$ cat config.mk
export PLATFORM = ihp-sg13g2
export DESIGN_NAME = uart_tx_fifo_flat
export DESIGN_NICKNAME = d
export VERILOG_FILES = /design/src/rtl/uart_tx_fifo_if.sv /design/src/rtl/uart_tx_fifo.sv /design/src/flat_wrapper.sv
export SDC_FILE = /design/constraint.sdc
export NUM_CORES = 1
export LEC_CHECK = 0
export BUFFER_PORTS_ARGS = -buffer_cell sg13g2_buf_2
export CAP_MARGIN = 20
export CORE_ASPECT_RATIO = 1.5
export CORE_MARGIN = 20
export CORE_UTILIZATION = 40
export DETAILED_ROUTE_END_ITERATION = 12
export PLACE_DENSITY = 0.61
export SETUP_SLACK_MARGIN = 0.15
export SLEW_MARGIN = 20
export SYNTH_ARGS = -nofsm -noshare
export SYNTH_HDL_FRONTEND = slang
export SYNTH_SLANG_ARGS = --single-unit
$ cat constraint.sdc
create_clock -name CLK -period 2 [get_ports CLK]
set_input_delay 0.2 -clock CLK [delete_from_list [all_inputs] [get_ports CLK]]
set_output_delay 0.2 -clock CLK [all_outputs]
set_load 0.02 [all_outputs]
$ cat src/rtl/uart_tx_fifo_if.sv
// Transmit-side bus of the UART TX block.
//   tx_data/tx_valid/tx_ready : byte enqueue handshake (push on valid && ready)
//   TXD                       : serial line, idle high
//   tx_busy                   : high while a frame is on the line
//   frame_done                : one-cycle pulse on the last cycle of each stop bit
//   fifo_count                : bytes queued, excluding the byte in flight
// master = byte producer, slave = the transmitter.
interface uart_tx_fifo_if #(
    parameter int FIFO_DEPTH = 4
);
    logic [7:0]                  tx_data;
    logic                        tx_valid;
    logic                        tx_ready;
    logic                        TXD;
    logic                        tx_busy;
    logic                        frame_done;
    logic [$clog2(FIFO_DEPTH):0] fifo_count;

    modport master (
        output tx_data, tx_valid,
        input  tx_ready, TXD, tx_busy, frame_done, fifo_count
    );

    modport slave (
        input  tx_data, tx_valid,
        output tx_ready, TXD, tx_busy, frame_done, fifo_count
    );
endinterface

$ cat src/rtl/uart_tx_fifo.sv
// UART 8N1 transmitter with a small byte FIFO in front of it.
// Bytes are queued through the tx bus and serialised LSB first onto TXD,
// each bit held for CLKS_PER_BIT clocks. Frames go out back to back with
// no idle gap while the FIFO holds data.
// Ports:
//   CLK   : system clock, rising edge
//   RESET : asynchronous active-low reset; aborts any frame, empties FIFO
//   tx    : uart_tx_fifo_if slave (handshake, TXD, status)
module uart_tx_fifo #(
    parameter int CLKS_PER_BIT = 87,
    parameter int FIFO_DEPTH   = 4,
    parameter int CNT_W        = 16
) (
    input  logic          CLK,
    input  logic          RESET,
    uart_tx_fifo_if.slave tx
);
    localparam int AW = $clog2(FIFO_DEPTH);
    localparam int CW = AW + 1;
    localparam logic [CNT_W-1:0] LAST = CNT_W'(CLKS_PER_BIT - 1);

    typedef enum logic [1:0] {IDLE, START, DATA, STOP} state_t;

    // FIFO
    logic [7:0]    mem [FIFO_DEPTH];
    logic [AW-1:0] wr_ptr, rd_ptr;
    logic [CW-1:0] count;
    logic          full, push, pop;

    // serialiser
    state_t        state, state_nx;
    logic          txd, txd_nx;
    logic          busy, busy_nx;
    logic [CNT_W-1:0] bit_cnt, bit_cnt_nx;
    logic [2:0]    bit_idx, bit_idx_nx;
    logic [7:0]    shift, shift_nx;
    logic          bit_end;

    // Ready comes from the registered count only, so a pop in the same
    // cycle never opens the door for a push into a full FIFO.
    assign full    = (count == CW'(FIFO_DEPTH));
    assign push    = tx.tx_valid && !full;
    assign bit_end = (bit_cnt == LAST);

    always_ff @(posedge CLK) begin
        if (push) mem[wr_ptr] <= tx.tx_data;
    end

    always_ff @(posedge CLK or negedge RESET) begin
        if (!RESET) begin
            wr_ptr <= '0;
            rd_ptr <= '0;
            count  <= '0;
        end else begin
            if (push) wr_ptr <= wr_ptr + AW'(1);
            if (pop)  rd_ptr <= rd_ptr + AW'(1);
            case ({push, pop})
                2'b10:   count <= count + CW'(1);
                2'b01:   count <= count - CW'(1);
                default: count <= count;
            endcase
        end
    end

    always_ff @(posedge CLK or negedge RESET) begin
        if (!RESET) begin
            state   <= IDLE;
            txd     <= 1'b1;
            busy    <= 1'b0;
            bit_cnt <= '0;
            bit_idx <= '0;
            shift   <= '0;
        end else begin
            state   <= state_nx;
            txd     <= txd_nx;
            busy    <= busy_nx;
            bit_cnt <= bit_cnt_nx;
            bit_idx <= bit_idx_nx;
            shift   <= shift_nx;
        end
    end

    always_comb begin
        state_nx   = state;
        txd_nx     = txd;
        bit_cnt_nx = bit_cnt + CNT_W'(1);
        bit_idx_nx = bit_idx;
        shift_nx   = shift;
        pop        = 1'b0;
        case (state)
            IDLE: begin
                bit_cnt_nx = '0;
                txd_nx     = 1'b1;
                if (count != '0) begin
                    pop      = 1'b1;
                    shift_nx = mem[rd_ptr];
                    txd_nx   = 1'b0;
                    state_nx = START;
                end
            end
            START: begin
                if (bit_end) begin
                    bit_cnt_nx = '0;
                    bit_idx_nx = '0;
                    txd_nx     = shift[0];
                    state_nx   = DATA;
                end
            end
            DATA: begin
                if (bit_end) begin
                    bit_cnt_nx = '0;
                    if (bit_idx == 3'd7) begin
                        txd_nx   = 1'b1;
                        state_nx = STOP;
                    end else begin
                        // shift[1] is what shift[0] becomes after the shift
                        shift_nx   = shift >> 1;
                        txd_nx     = shift[1];
                        bit_idx_nx = bit_idx + 3'd1;
                    end
                end
            end
            STOP: begin
                if (bit_end) begin
                    bit_cnt_nx = '0;
                    if (count != '0) begin
                        // next start bit follows the stop bit directly
                        pop      = 1'b1;
                        shift_nx = mem[rd_ptr];
                        txd_nx   = 1'b0;
                        state_nx = START;
                    end else begin
                        txd_nx   = 1'b1;
                        state_nx = IDLE;
                    end
                end
            end
            default: begin
                bit_cnt_nx = '0;
                txd_nx     = 1'b1;
                state_nx   = IDLE;
            end
        endcase
        busy_nx = (state_nx != IDLE);
    end

    assign tx.tx_ready   = !full;
    assign tx.TXD        = txd;
    assign tx.tx_busy    = busy;
    assign tx.frame_done = (state == STOP) && bit_end;
    assign tx.fifo_count = count;
endmodule
$ cat src/flat_wrapper.sv
// flat-port wrapper written by rule: the top's interface ports become plain ports
module uart_tx_fifo_flat 
#(
    parameter int CLKS_PER_BIT = 87,
    parameter int FIFO_DEPTH   = 4,
    parameter int CNT_W        = 16
)
  (CLK, RESET, tx_tx_data, tx_tx_valid, tx_tx_ready, tx_TXD, tx_tx_busy, tx_frame_done, tx_fifo_count);
  uart_tx_fifo_if #(.FIFO_DEPTH(FIFO_DEPTH)) tx_i ();
  input  logic CLK;
  input  logic RESET;
  input wire logic [$bits(tx_i.tx_data)-1:0] tx_tx_data;
  input wire logic [$bits(tx_i.tx_valid)-1:0] tx_tx_valid;
  output wire logic [$bits(tx_i.tx_ready)-1:0] tx_tx_ready;
  output wire logic [$bits(tx_i.TXD)-1:0] tx_TXD;
  output wire logic [$bits(tx_i.tx_busy)-1:0] tx_tx_busy;
  output wire logic [$bits(tx_i.frame_done)-1:0] tx_frame_done;
  output wire logic [$bits(tx_i.fifo_count)-1:0] tx_fifo_count;
  assign tx_i.tx_data = tx_tx_data;
  assign tx_i.tx_valid = tx_tx_valid;
  assign tx_tx_ready = tx_i.tx_ready;
  assign tx_TXD = tx_i.TXD;
  assign tx_tx_busy = tx_i.tx_busy;
  assign tx_frame_done = tx_i.frame_done;
  assign tx_fifo_count = tx_i.fifo_count;
  uart_tx_fifo #(.CLKS_PER_BIT(CLKS_PER_BIT), .FIFO_DEPTH(FIFO_DEPTH), .CNT_W(CNT_W)) u_core (.CLK(CLK), .RESET(RESET), .tx(tx_i));
endmodule
# ---- Word level (Yosys, flattened, before mapping)
# Memories as Yosys holds them, arrays and structs flattened.
# Cells that the tools add are included.
dict set report op_classes {
  mux 30
  n_eq_ne 12
  reduce_logical 13
  n_addsub 6
}
# operator n
set ops {}
lappend ops {{$mux W8} 4}
lappend ops {{$pmux W16 S2} 1}
lappend ops {{$pmux W8 S3} 1}
lappend ops {{$add A16 B1 Y16 const B} 1}
lappend ops {{$eq A16 B7 Y1 const B} 1}
lappend ops {{$mux W16} 1}
lappend ops {{$pmux W3 S2} 2}
lappend ops {{$mux W1} 10}
lappend ops {{$mux W2} 5}
lappend ops {{$mux W3} 3}
lappend ops {{$pmux W2 S4} 1}
lappend ops {{$reduce_and A4 Y1} 2}
lappend ops {{$add A3 B1 Y3 const B} 2}
lappend ops {{$eq A2 B2 Y1 const B} 3}
lappend ops {{$eq A3 B3 Y1 const B} 2}
lappend ops {{$ne A2 B1 Y1 const B} 3}
lappend ops {{$reduce_bool A2 Y1} 3}
lappend ops {{$reduce_bool A3 Y1} 2}
lappend ops {{$add A2 B1 Y2 const B} 2}
lappend ops {{$eq A2 B1 Y1 const B} 2}
lappend ops {{$pmux W1 S4} 1}
lappend ops {{$reduce_and A3 Y1} 1}
lappend ops {{$reduce_or A3 Y1} 1}
lappend ops {{$sub A3 B1 Y3 const B} 1}
lappend ops {{other kinds (5)} 6}
dict set report word_totals {
  ramBits 32
  mem_count 1
  output_inout_bits 7
  register_bits 38
  in_bits 11
}
# name depth word_bits read_ports rd_clocked_by_memory_dff write_ports line
set mem_list {}
lappend mem_list {u_core.mem 4 8 1 0 1 uart_tx_fifo.sv:25} ;# logic [7:0] mem [FIFO_DEPTH];

# ---- Logic depth before layout (Yosys ltp)
# Gate-level depths: netlist of run 1.
dict set report depth {
  word_depth 6
  depth_mapped 7
}

# ---- Least setup slack after synthesis of run 1
# Ideal clock, no wire load.
dict set report synth_path {
  kind {register -> register}
  start {register u_core.bit_cnt[7]}
  end {register u_core.count[1], in the netlist u_core.tx.fifo_count[1]}
  path_slack_ns 0.603
  arrival_time_ns 1.271
  path_stages_with_launch 7
  setup_ns 0.126
  cell_sequence {dfrbpq_1 > nor4_2 > nand4_1 > o21ai_1 > nor2b_2 > mux2_1 > xnor2_1}
}
dict set report synth_between {
  elab_chain_len 5
}
# element line
set synth_lines {}
lappend synth_lines {{start: declaration} uart_tx_fifo.sv:34} ;# logic [CNT_W-1:0] bit_cnt, bit_cnt_nx;
lappend synth_lines {{start signal: assignment} uart_tx_fifo.sv:77} ;# bit_cnt <= bit_cnt_nx;
lappend synth_lines {{$eq A16 B7 Y1 (*)} uart_tx_fifo.sv:43} ;# assign bit_end = (bit_cnt == LAST);
lappend synth_lines {{$mux W1 (*)} uart_tx_fifo.sv:124} ;# if (bit_end) begin
lappend synth_lines {{$pmux W1 S2 (*)} uart_tx_fifo.sv:90} ;# case (state)
lappend synth_lines {{$eq A2 B1 Y1 / $eq A2 B2 Y1 (equally long branches)} uart_tx_fifo.sv:57} ;# case ({push, pop})
lappend synth_lines {{$pmux W3 S2 / $reduce_bool A2 Y1 (equally long branches)} --}
lappend synth_lines {{end signal: assignment} uart_tx_fifo.sv:58} ;# 2'b10: count <= count + CW'(1);
lappend synth_lines {{end signal: assignment} uart_tx_fifo.sv:59} ;# 2'b01: count <= count - CW'(1);
lappend synth_lines {{end signal: assignment} uart_tx_fifo.sv:60} ;# default: count <= count;
lappend synth_lines {{end: declaration} uart_tx_fifo.sv:27} ;# logic [CW-1:0] count;
# Every way passes the cells marked *; elsewhere a longest branch is shown, timed or not.
# A chain may end at the register's enable or synchronous reset.

# ---- Final worst setup path of run 1
dict set report layout_path {
  start {register u_core.bit_cnt[7]}
  end {output port tx_frame_done}
}
dict set report layout_between {
  elab_chain_len 2
}
# element line
set layout_lines {}
lappend layout_lines {{$eq A16 B7 Y1} uart_tx_fifo.sv:43}
lappend layout_lines {{$logic_and A1 B1 Y1} uart_tx_fifo.sv:150} ;# assign tx.frame_done = (state == STOP) && bit_end;
lappend layout_lines {{end: declaration} flat_wrapper.sv:17} ;# output wire logic [$bits(tx_i.frame_done)-1:0] tx_frame_done;
# No other way between the ends.

==> impl_metrics.tcl, run 1 <==
set metrics [dict create \
    status "finished with violations" \
    violations "fanout limit" \
    portBuffers 17 \
    pwr_density_cell_nw_per_um2 744 \
    track_usage 0.0479 \
    antenna_found_initial 0 \
    drt.antenna.violating_nets 0 \
    cts_resized 0 \
    min_period_ns 1.70 \
    placed_cells 311 \
    instances_no_fill 338 \
    placed_area_um2 6360 \
    critPathKind "reg -> out" \
    wl_per_cell_um 25.2 \
    cts.htree.levels 4 \
    post-route-period-util 0.848 \
    drt-initial-drc-count 101 \
    die_h_um 189 \
    crit_family "simple AND/OR/NAND/NOR gates" \
    routed_wl_um 8500 \
    power_leakage_uw 0.495 \
    cts.sinks 70 \
    clock_latency_ns 0.29 \
    slew_viol_final 0 \
    syn_area_um2 5950 \
    pin_count 18 \
    floorplan.initialDensity 0.417 \
    grt-ovfl-total 0 \
    peakVddDrop_uv 6700 \
    cts_tree "built" \
    tap_cells 0 \
    worst_ep_required_time_ns 1.80 \
    cts.path.max_buffers 2 \
    critPathArrivalTime_ns 1.50 \
    crit_slowest_cell "nand4_1" \
    total_power_uw 5330 \
    grt_max_degree 17 \
    postSynthAreaPerCell_um2 23.0 \
    cp_slowest_stage_delay_ns 0.23 \
    path_common_cell "and2_1" \
    drv_fanout 1 \
    hold_viol 0 \
    finClkSkew_ns 0.00581 \
    syn-instance-count 259 \
    ys_seq_area_frac 0.577 \
    cp-end-kind "output port" \
    num_antenna_cells 0 \
    drv_cap 0 \
    yosys_warnings 1 \
    die_x_um 140 \
    numCtsBuffers 17 \
    min_path_type "in -> reg" \
    path_buf_inv 1 \
    synth_cell_types 27 \
    die_area_um2 26400 \
    routed_via_density 5.86 \
    synthToLayoutAreaGrowth_pct 20.4 \
    drive_gt1_frac 0.118 \
    setup-tns-final_ns 0 \
    cts-root-buf "buf_8" \
    clkTransAtPathRegs_ns 0.03 \
    worstPathMaxFanout 6 \
    drc 0 \
    hold_buffers 0 \
    drtPass1Iterations 4 \
    setup_violations 0 \
    crit_path_cell_trace "nor4_2 > nand4_1 > nor2_1 > and2_1 > and2_1 > buf_2" \
    cts_setup_buffers 0 \
    hpwlAfterDp_um 6130 \
    grt_pass1_wl_um 13800 \
    startpoint_type "flip-flop" \
    place_congestion 0.479 \
    nets 341 \
    rsz0062_at_grt "no" \
    rows 38 \
    final_cell_area_um2 7160 \
    ys_ff_latch 70 \
    clock.fmax_mhz 590 \
    vias 1980 \
    tightest_slew_ns 0.464 \
    first_global_vias 2117 \
    core_um2 14300 \
    slew_headroom 0.815 \
    r2r_slack_ns 0.43 \
]
-- where the power goes --
group,internal [µW],total (µW),switching (µW)
logic,528,839,310
registers,2560,2800,236
clock network,1210,1690,482
total,4300,5330,1030
-- worst paths after layout --
check	cells after the start	from	end
worst max register to register	7	u_core.bit_cnt[7]$_DFF_PN0_	u_core.shift[2]$_DFFE_PN0P_
worst max-delay path	6	u_core.bit_cnt[7]$_DFF_PN0_	tx_frame_done
worst min register to register	1	u_core.rd_ptr[1]$_DFFE_PN0P_	u_core.rd_ptr[1]$_DFFE_PN0P_
worst min-delay path	2	tx_tx_data[3]	u_core.mem[1][3]$_DFFE_PP_
max in group asynchronous	3	RESET	u_core.bit_cnt[3]$_DFF_PN0_
min in group asynchronous	1	RESET	u_core.shift[0]$_DFFE_PN0P_
-- Yosys cell counts --
master	n	area, µm²
nor2_1	23	167
a22oi_1	1	10.8
tiehi	1	7.26
or2_1	3	27.2
nor2b_1	1	9.07
xor2_1	12	174
nand4_1	3	32.7
and4_1	5	72.6
and2_1	6	54.4
nand3_1	9	81.6
dfrbpq_1	70	3430
xnor2_1	12	174
a221oi_1	1	14.5
o21ai_1	11	99.8
nor3_1	1	9.07
nand3b_1	1	12.7
nand2b_1	2	18.1
nand2_1	16	116
mux2_1	51	925
buf_1	10	72.6
mux4_1	8	305
nor4_2	2	43.5
or2_2	1	10.9
nor2b_2	1	12.7
a21oi_1	3	27.2
nor3_2	1	16.3
inv_1	4	21.8
-- area by class of cell --
class / instances / area, µm²
Tie cell: 32 / 232
Clock inverter: 10 / 54.4
Timing Repair Buffer: 31 / 258
Sequential cell: 70 / 3430
Clock buffer: 17 / 749
Fill cell: 779 / 7110
Multi-Input combinational cell: 174 / 2410
Inverter: 4 / 21.8
-- cell families after synthesis --
logic type	synth area share
and+or+nand+nor	0.115
AOI/OAI and AO/OA	0.0256
DFF	0.577
muxes	0.207
buffers and inverters	0.0159
other	0.00122
xor gates and xnor gates	0.0586
-- cells in the final DEF, fill, tap and decap left out, types with 5 or more instances in the layout --
master and instances:
and2_1 6, and4_1 5, buf_1 13, buf_16 16, buf_2 18, dfrbpq_1 70
inv_1 14, mux2_1 51, mux4_1 8, nand2_1 16, nand3_1 9, nor2_1 23
o21ai_1 11, tiehi 32, xnor2_1 12, xor2_1 12
-- worst register-to-register path: stages (launching register included) --
cell,delay (ns)
dfrbpq_1,0.22
nor4_2,0.15
nand4_1,0.23
or2_2,0.22
or2_1,0.12
a22oi_1,0.07
buf_1,0.23
mux2_1,0.21
-- per-stage QoR --
stage,hold slack (ns),util,setup slack [ns]
2_1_floorplan,0.286,-,0.603
3_3_place_gp,0.292,0.445,0.458
3_5_place_dp,0.296,0.445,0.437
4_1_cts,0.108,0.502,0.293
5_1_grt,0.102,0.502,0.169
6_report,0.126,0.502,0.305
-- state kept, by name (all words and copies together), names as in the netlist --
name	count
u_core.bit_cnt	16
u_core.bit_idx	3
u_core.mem	32
u_core.rd_ptr	2
u_core.shift	8
u_core.state	2
u_core.tx.TXD	1
u_core.tx.fifo_count	3
u_core.tx.tx_busy	1
u_core.wr_ptr	2
-- routing by layer --
metal	wire length, µm	vias to the layer above	track usage
Metal4	165	0	0.000175
Metal5	0	-	0
Metal2	5060	855	0.132
Metal1	-	1094	-
Metal3	3280	31	0.0671
(Power assumes the default switching activity.)
==> inputs of run 2 (changes only) <==
- clock period: 2 -> 1.75 ns (I/O delays scaled with it)
==> impl_metrics.tcl, run 2 (synthesis results as in run 1) <==
set metrics [dict create \
    status "finished with violations" \
    violations "fanout limit" \
    drt.antenna.violating_nets 0 \
    worst_ep_required_time_ns 1.57 \
    crit_path_cell_trace "nor4_2 > nand4_1 > buf_2 > nor2_2 > buf_2 > and2_1 > and2_2 > buf_8" \
    p_sw_uw 1200 \
    routed_via_density 5.88 \
    r2r_slack_ns 0.24 \
    drt-initial-drc-count 102 \
    rows 38 \
    num_antenna_cells 0 \
    setup_violations 0 \
    portBuffers 17 \
    slew_headroom 0.781 \
    p_sw_frac 0.196 \
    largest_reg_flops 32 \
    synthToLayoutAreaGrowth_pct 22.0 \
    startpoint "u_core.bit_cnt[11]$_DFF_PN0_" \
    crit_slowest_cell "dfrbpq_1" \
    worstHoldStart "tx_tx_data[2]" \
    reg2reg_from "u_core.bit_cnt[11]$_DFF_PN0_" \
    drc 0 \
    peakVddDrop_uv 5490 \
    wl_metal4_um 42 \
    drtPass1Iterations 4 \
    setup-tns-final_ns 0 \
    tightest_slew_ns 0.549 \
    place_congestion 0.479 \
    hold_viol 0 \
    clkPwrFrac 0.317 \
    clock.fmax_mhz 656 \
    first_global_vias 2193 \
    pin_count 18 \
    seq_power_share 0.522 \
    cts.htree.levels 4 \
    dp_slack_ns 0.188 \
    min_path_type "in -> reg" \
    worstPathMaxFanout 4 \
    grt_pass1_wl_um 14000 \
    pwr_density_cell_nw_per_um2 844 \
    setup_ws_ns 0.225 \
    vias 2041 \
    critPathArrivalTime_ns 1.35 \
    min_period_ns 1.52 \
    internal-power_uw 4930 \
    cts.path.max_buffers 2 \
    die_area_um2 26400 \
    largest_register "u_core.mem" \
    crit_cells 8 \
    die_x_um 140 \
    slew_viol_final 0 \
    final_cell_mix "69 x dfrbpq_1, 51 x mux2_1, 32 x tiehi, 22 x nor2_1, 22 x buf_2" \
    wl_per_cell_um 25.1 \
    cts_tree "built" \
    cp_slowest_stage_delay_ns 0.20 \
    top_layer_used "Metal4" \
    cp-end-kind "output port" \
    numCtsBuffers 17 \
    startpoint_type "flip-flop" \
    hold_depth 2 \
    floorplan.initialDensity 0.417 \
    drv_fanout 1 \
    finClkSkew_ns 0.00514 \
    post-route-period-util 0.871 \
    track_usage 0.0484 \
    cts-root-buf "buf_8" \
    nets 350 \
    grt_max_degree 17 \
    pwr-share-comb 0.161 \
    antenna_found_initial 0 \
    mostFrequentLayoutCell "dfrbpq_1" \
    clkTransAtPathRegs_ns 0.03 \
    path_buf_inv 3 \
    tap_cells 0 \
    path_common_cell "buf_2" \
    clock_latency_ns 0.29 \
    drv_cap 0 \
    crit_family "simple AND/OR/NAND/NOR gates" \
    routed_wl_um 8720 \
    die_h_um 189 \
    core_um2 14300 \
    rsz0062_at_grt "no" \
    wirelength_metal2_um 5330 \
    wl_metal3_um 3350 \
    power_leakage_uw 0.489 \
    grt-ovfl-total 0 \
    drive_gt1_frac 0.138 \
    hpwlAfterDp_um 6240 \
    reg_top3 "u_core.mem x32, u_core.bit_cnt x16, u_core.shift x8" \
    critPathKind "reg -> out" \
    ff2ff_path_depth 9 \
    cts.sinks 70 \
]
[run 2: cell types whose count changed in the layout (fill, tap and decap cells not counted), sizes merged]
| cell | before | now |
|---|---|---|
| buf | 48 | 57 |
[run 2: cell type report]
class | instances | area [µm²]
Sequential cell | 70 | 3430
Multi-Input combinational cell | 174 | 2420
Clock buffer | 17 | 749
Fill cell | 780 | 7020
Inverter | 4 | 21.8
Tie cell | 32 | 232
Clock inverter | 10 | 54.4
Timing Repair Buffer | 40 | 347
[run 2: worst paths after layout]
kind	to
min reg2reg	u_core.tx.fifo_count[2]$_DFFE_PN0P_
max reg2reg	u_core.shift[5]$_DFFE_PN0P_
min in group asynchronous	u_core.tx.fifo_count[2]$_DFFE_PN0P_
max in group asynchronous	u_core.shift[3]$_DFFE_PN0P_
max	tx_frame_done
min	u_core.mem[2][2]$_DFFE_PP_
[run 2: through the flow]
stage	util	instances	total power, µW	hold slack, ns	area, µm²
floorplan	-	290	3920	0.272	6170
global placement	0.447	314	4170	0.294	6380
detailed placement	0.447	314	4190	0.297	6380
CTS	0.505	343	6170	0.0781	7200
global route	0.508	347	6370	0.0732	7260
finish	0.508	347	6130	0.0975	7260
[run 2: what timing repair did]
item                       4_1_cts  5_1_grt
pin swaps                        3        1
hold buffers                     0        0
resized for setup                2        4
setup buffers                    2        4
setup endpoints to repair        1        9
[run 2: power groups by stage]
stage | Combinational [µW] | Sequential (µW) | Clock (µW)
after floorplan | 784 | 3140 | 0
after global placement | 959 | 3210 | 0
after detailed placement | 976 | 3220 | 0
after CTS | 986 | 3210 | 1980
after global routing | 1090 | 3250 | 2040
final | 985 | 3200 | 1940
[run 2: worst register-to-register path: stages (launching register included)]
cell	delay, ns
dfrbpq_1	0.20
nor4_2	0.15
nand4_1	0.13
buf_2	0.13
buf_1	0.08
or2_2	0.15
or2_1	0.11
a22oi_1	0.09
buf_2	0.17
mux2_1	0.18
[run 2: metal layers]
metal   vias up  GRT usage
Metal1     1115          -
Metal2      913      0.132
Metal3       13     0.0693
Metal4        0          0
Metal5        -          0
==> inputs of run 3 (changes only) <==
- CORE_ASPECT_RATIO: 1.5 -> 0.7
==> impl_metrics.tcl, run 3 (synthesis results as in run 1) <==
set metrics [dict create \
    status "finished with violations" \
    violations "fanout limit" \
    critPathKind "reg -> out" \
    drt-initial-drc-count 82 \
    drc 0 \
    die_x_um 186 \
    fillers 764 \
    wl_per_cell_um 25.0 \
    track_usage 0.0479 \
    grt_max_degree 17 \
    grt-ovfl-total 0 \
    final_cell_mix "67 x dfrbpq_1, 51 x mux2_1, 32 x tiehi, 22 x nor2_1, 20 x buf_2" \
    pwr_density_cell_nw_per_um2 849 \
    floorplan.initialDensity 0.416 \
    cts_tree "built" \
    die_area_um2 26400 \
    largest_register "u_core.mem" \
    numCtsBuffers 17 \
    worstHoldStart "tx_tx_data[0]" \
    cts.path.max_buffers 2 \
    tightest_slew_ns 0.544 \
    nets 345 \
    clkTransAtPathRegs_ns 0.03 \
    critPathArrivalTime_ns 1.31 \
    routed_wl_um 8550 \
    cts-root-buf "buf_8" \
    portBuffers 17 \
    cp-end-kind "output port" \
    peakVddDrop_uv 6560 \
    min_period_ns 1.49 \
    post-route-period-util 0.851 \
    slew_viol_final 0 \
    reg_top3 "u_core.mem x32, u_core.bit_cnt x16, u_core.shift x8" \
    antenna_found_initial 0 \
    core_um2 14300 \
    hpwlAfterDp_um 6200 \
    mostFrequentLayoutCell "dfrbpq_1" \
    holdPathEnd "u_core.mem[1][0]$_DFFE_PP_" \
    regToRegEndpoint "u_core.shift[4]$_DFFE_PN0P_" \
    rows 26 \
    power_leakage_uw 0.497 \
    ff2ff_path_depth 8 \
    hold_depth 2 \
    largest_reg_flops 32 \
    startpoint_type "flip-flop" \
    drive_gt1_frac 0.137 \
    hold_buffers 0 \
    first_global_vias 2254 \
    synthToLayoutAreaGrowth_pct 21.1 \
    clock_latency_ns 0.29 \
    pin_count 18 \
    place_congestion 0.470 \
    rsz0062_at_grt "no" \
    slew_headroom 0.783 \
    r2r_slack_ns 0.30 \
    cts.htree.levels 4 \
    routed_via_density 5.89 \
    placed_area_um2 6370 \
    drv_fanout 1 \
    hold_viol 0 \
    drv_cap 0 \
    drtPass1Iterations 4 \
    worstPathMaxFanout 6 \
    die_h_um 142 \
    finClkSkew_ns 0.00673 \
    setup-tns-final_ns 0 \
    reg2reg_from "u_core.bit_cnt[7]$_DFF_PN0_" \
    final_cell_area_um2 7200 \
    worst_ep_required_time_ns 1.57 \
    grt_pass1_wl_um 13900 \
    tap_cells 0 \
    num_antenna_cells 0 \
    min_path_type "in -> reg" \
    vias 2014 \
    clock.fmax_mhz 671 \
    setup_violations 0 \
    cts.sinks 70 \
    drt.antenna.violating_nets 0 \
]
## run 3: per-stage QoR
step | util | hold slack [ns] | std cells | worst slack, ns | total power (µW)
after global placement | 0.446 | 0.303 | 313 | 0.275 | 4180
after CTS | 0.502 | 0.0873 | 340 | 0.152 | 6160
final | 0.504 | 0.0939 | 342 | 0.260 | 6110
after detailed placement | 0.446 | 0.304 | 313 | 0.238 | 4200
after floorplan | - | 0.272 | 290 | 0.353 | 3920
after global routing | 0.504 | 0.0804 | 342 | 0.154 | 6360
## run 3: cell type report
cell class              instances  area [µm²]  area share
clock buffers                  17         749       0.104
clock inverters                10        54.4     0.00756
inverters                       4        21.8     0.00302
multi-input cells             174        2420       0.336
flip-flops and latches         70        3430       0.477
tie cells                      32         232      0.0322
repair buffers                 35         290      0.0403
## run 3: how the worst max path moves through the flow
stage                                     start                             endpoint  slack (ns)  cells after the start
floorplan           u_core.bit_cnt[7]$_DFF_PN0_  u_core.tx.fifo_count[1]$_DFFE_PN0P_        0.35                      6
detailed placement  u_core.bit_cnt[7]$_DFF_PN0_          u_core.shift[7]$_DFFE_PN0P_        0.24                      7
CTS                 u_core.bit_cnt[7]$_DFF_PN0_                        tx_frame_done        0.15                      6
finish              u_core.bit_cnt[7]$_DFF_PN0_                        tx_frame_done        0.26                      7
global placement    u_core.bit_cnt[7]$_DFF_PN0_          u_core.shift[7]$_DFFE_PN0P_        0.27                      7
global route        u_core.bit_cnt[7]$_DFF_PN0_                        tx_frame_done        0.15                      7
## run 3: layer usage
metal / share of wire / track usage / vias up / routed length (µm)
Metal1: - / - / 1099 / -
Metal2: 0.50 / 0.104 / 909 / 4250
Metal3: 0.50 / 0.0888 / 6 / 4290
Metal4: 0.0014 / 0 / 0 / 12
Metal5: 0 / 0 / - / 0
## run 3: worst max-delay path, stage by stage (launching register included)
cell and delay, ns:
dfrbpq_2 0.21, nor4_2 0.14, nand4_1 0.11, buf_2 0.11
nor2_2 0.10, and2_2 0.14, and2_1 0.11, buf_2 0.10
## run 3: report_power, final
group | internal, µW | switching, µW
Combinational | 612 | 375
Clock | 1380 | 557
Sequential | 2930 | 257
## run 3: repair_timing
| item | in CTS | in global routing |
|---|---|---|
| setup endpoints to repair | 1 | 9 |
| setup buffers | 0 | 2 |
| resized for setup | 1 | 4 |
| pin swaps | 2 | 0 |
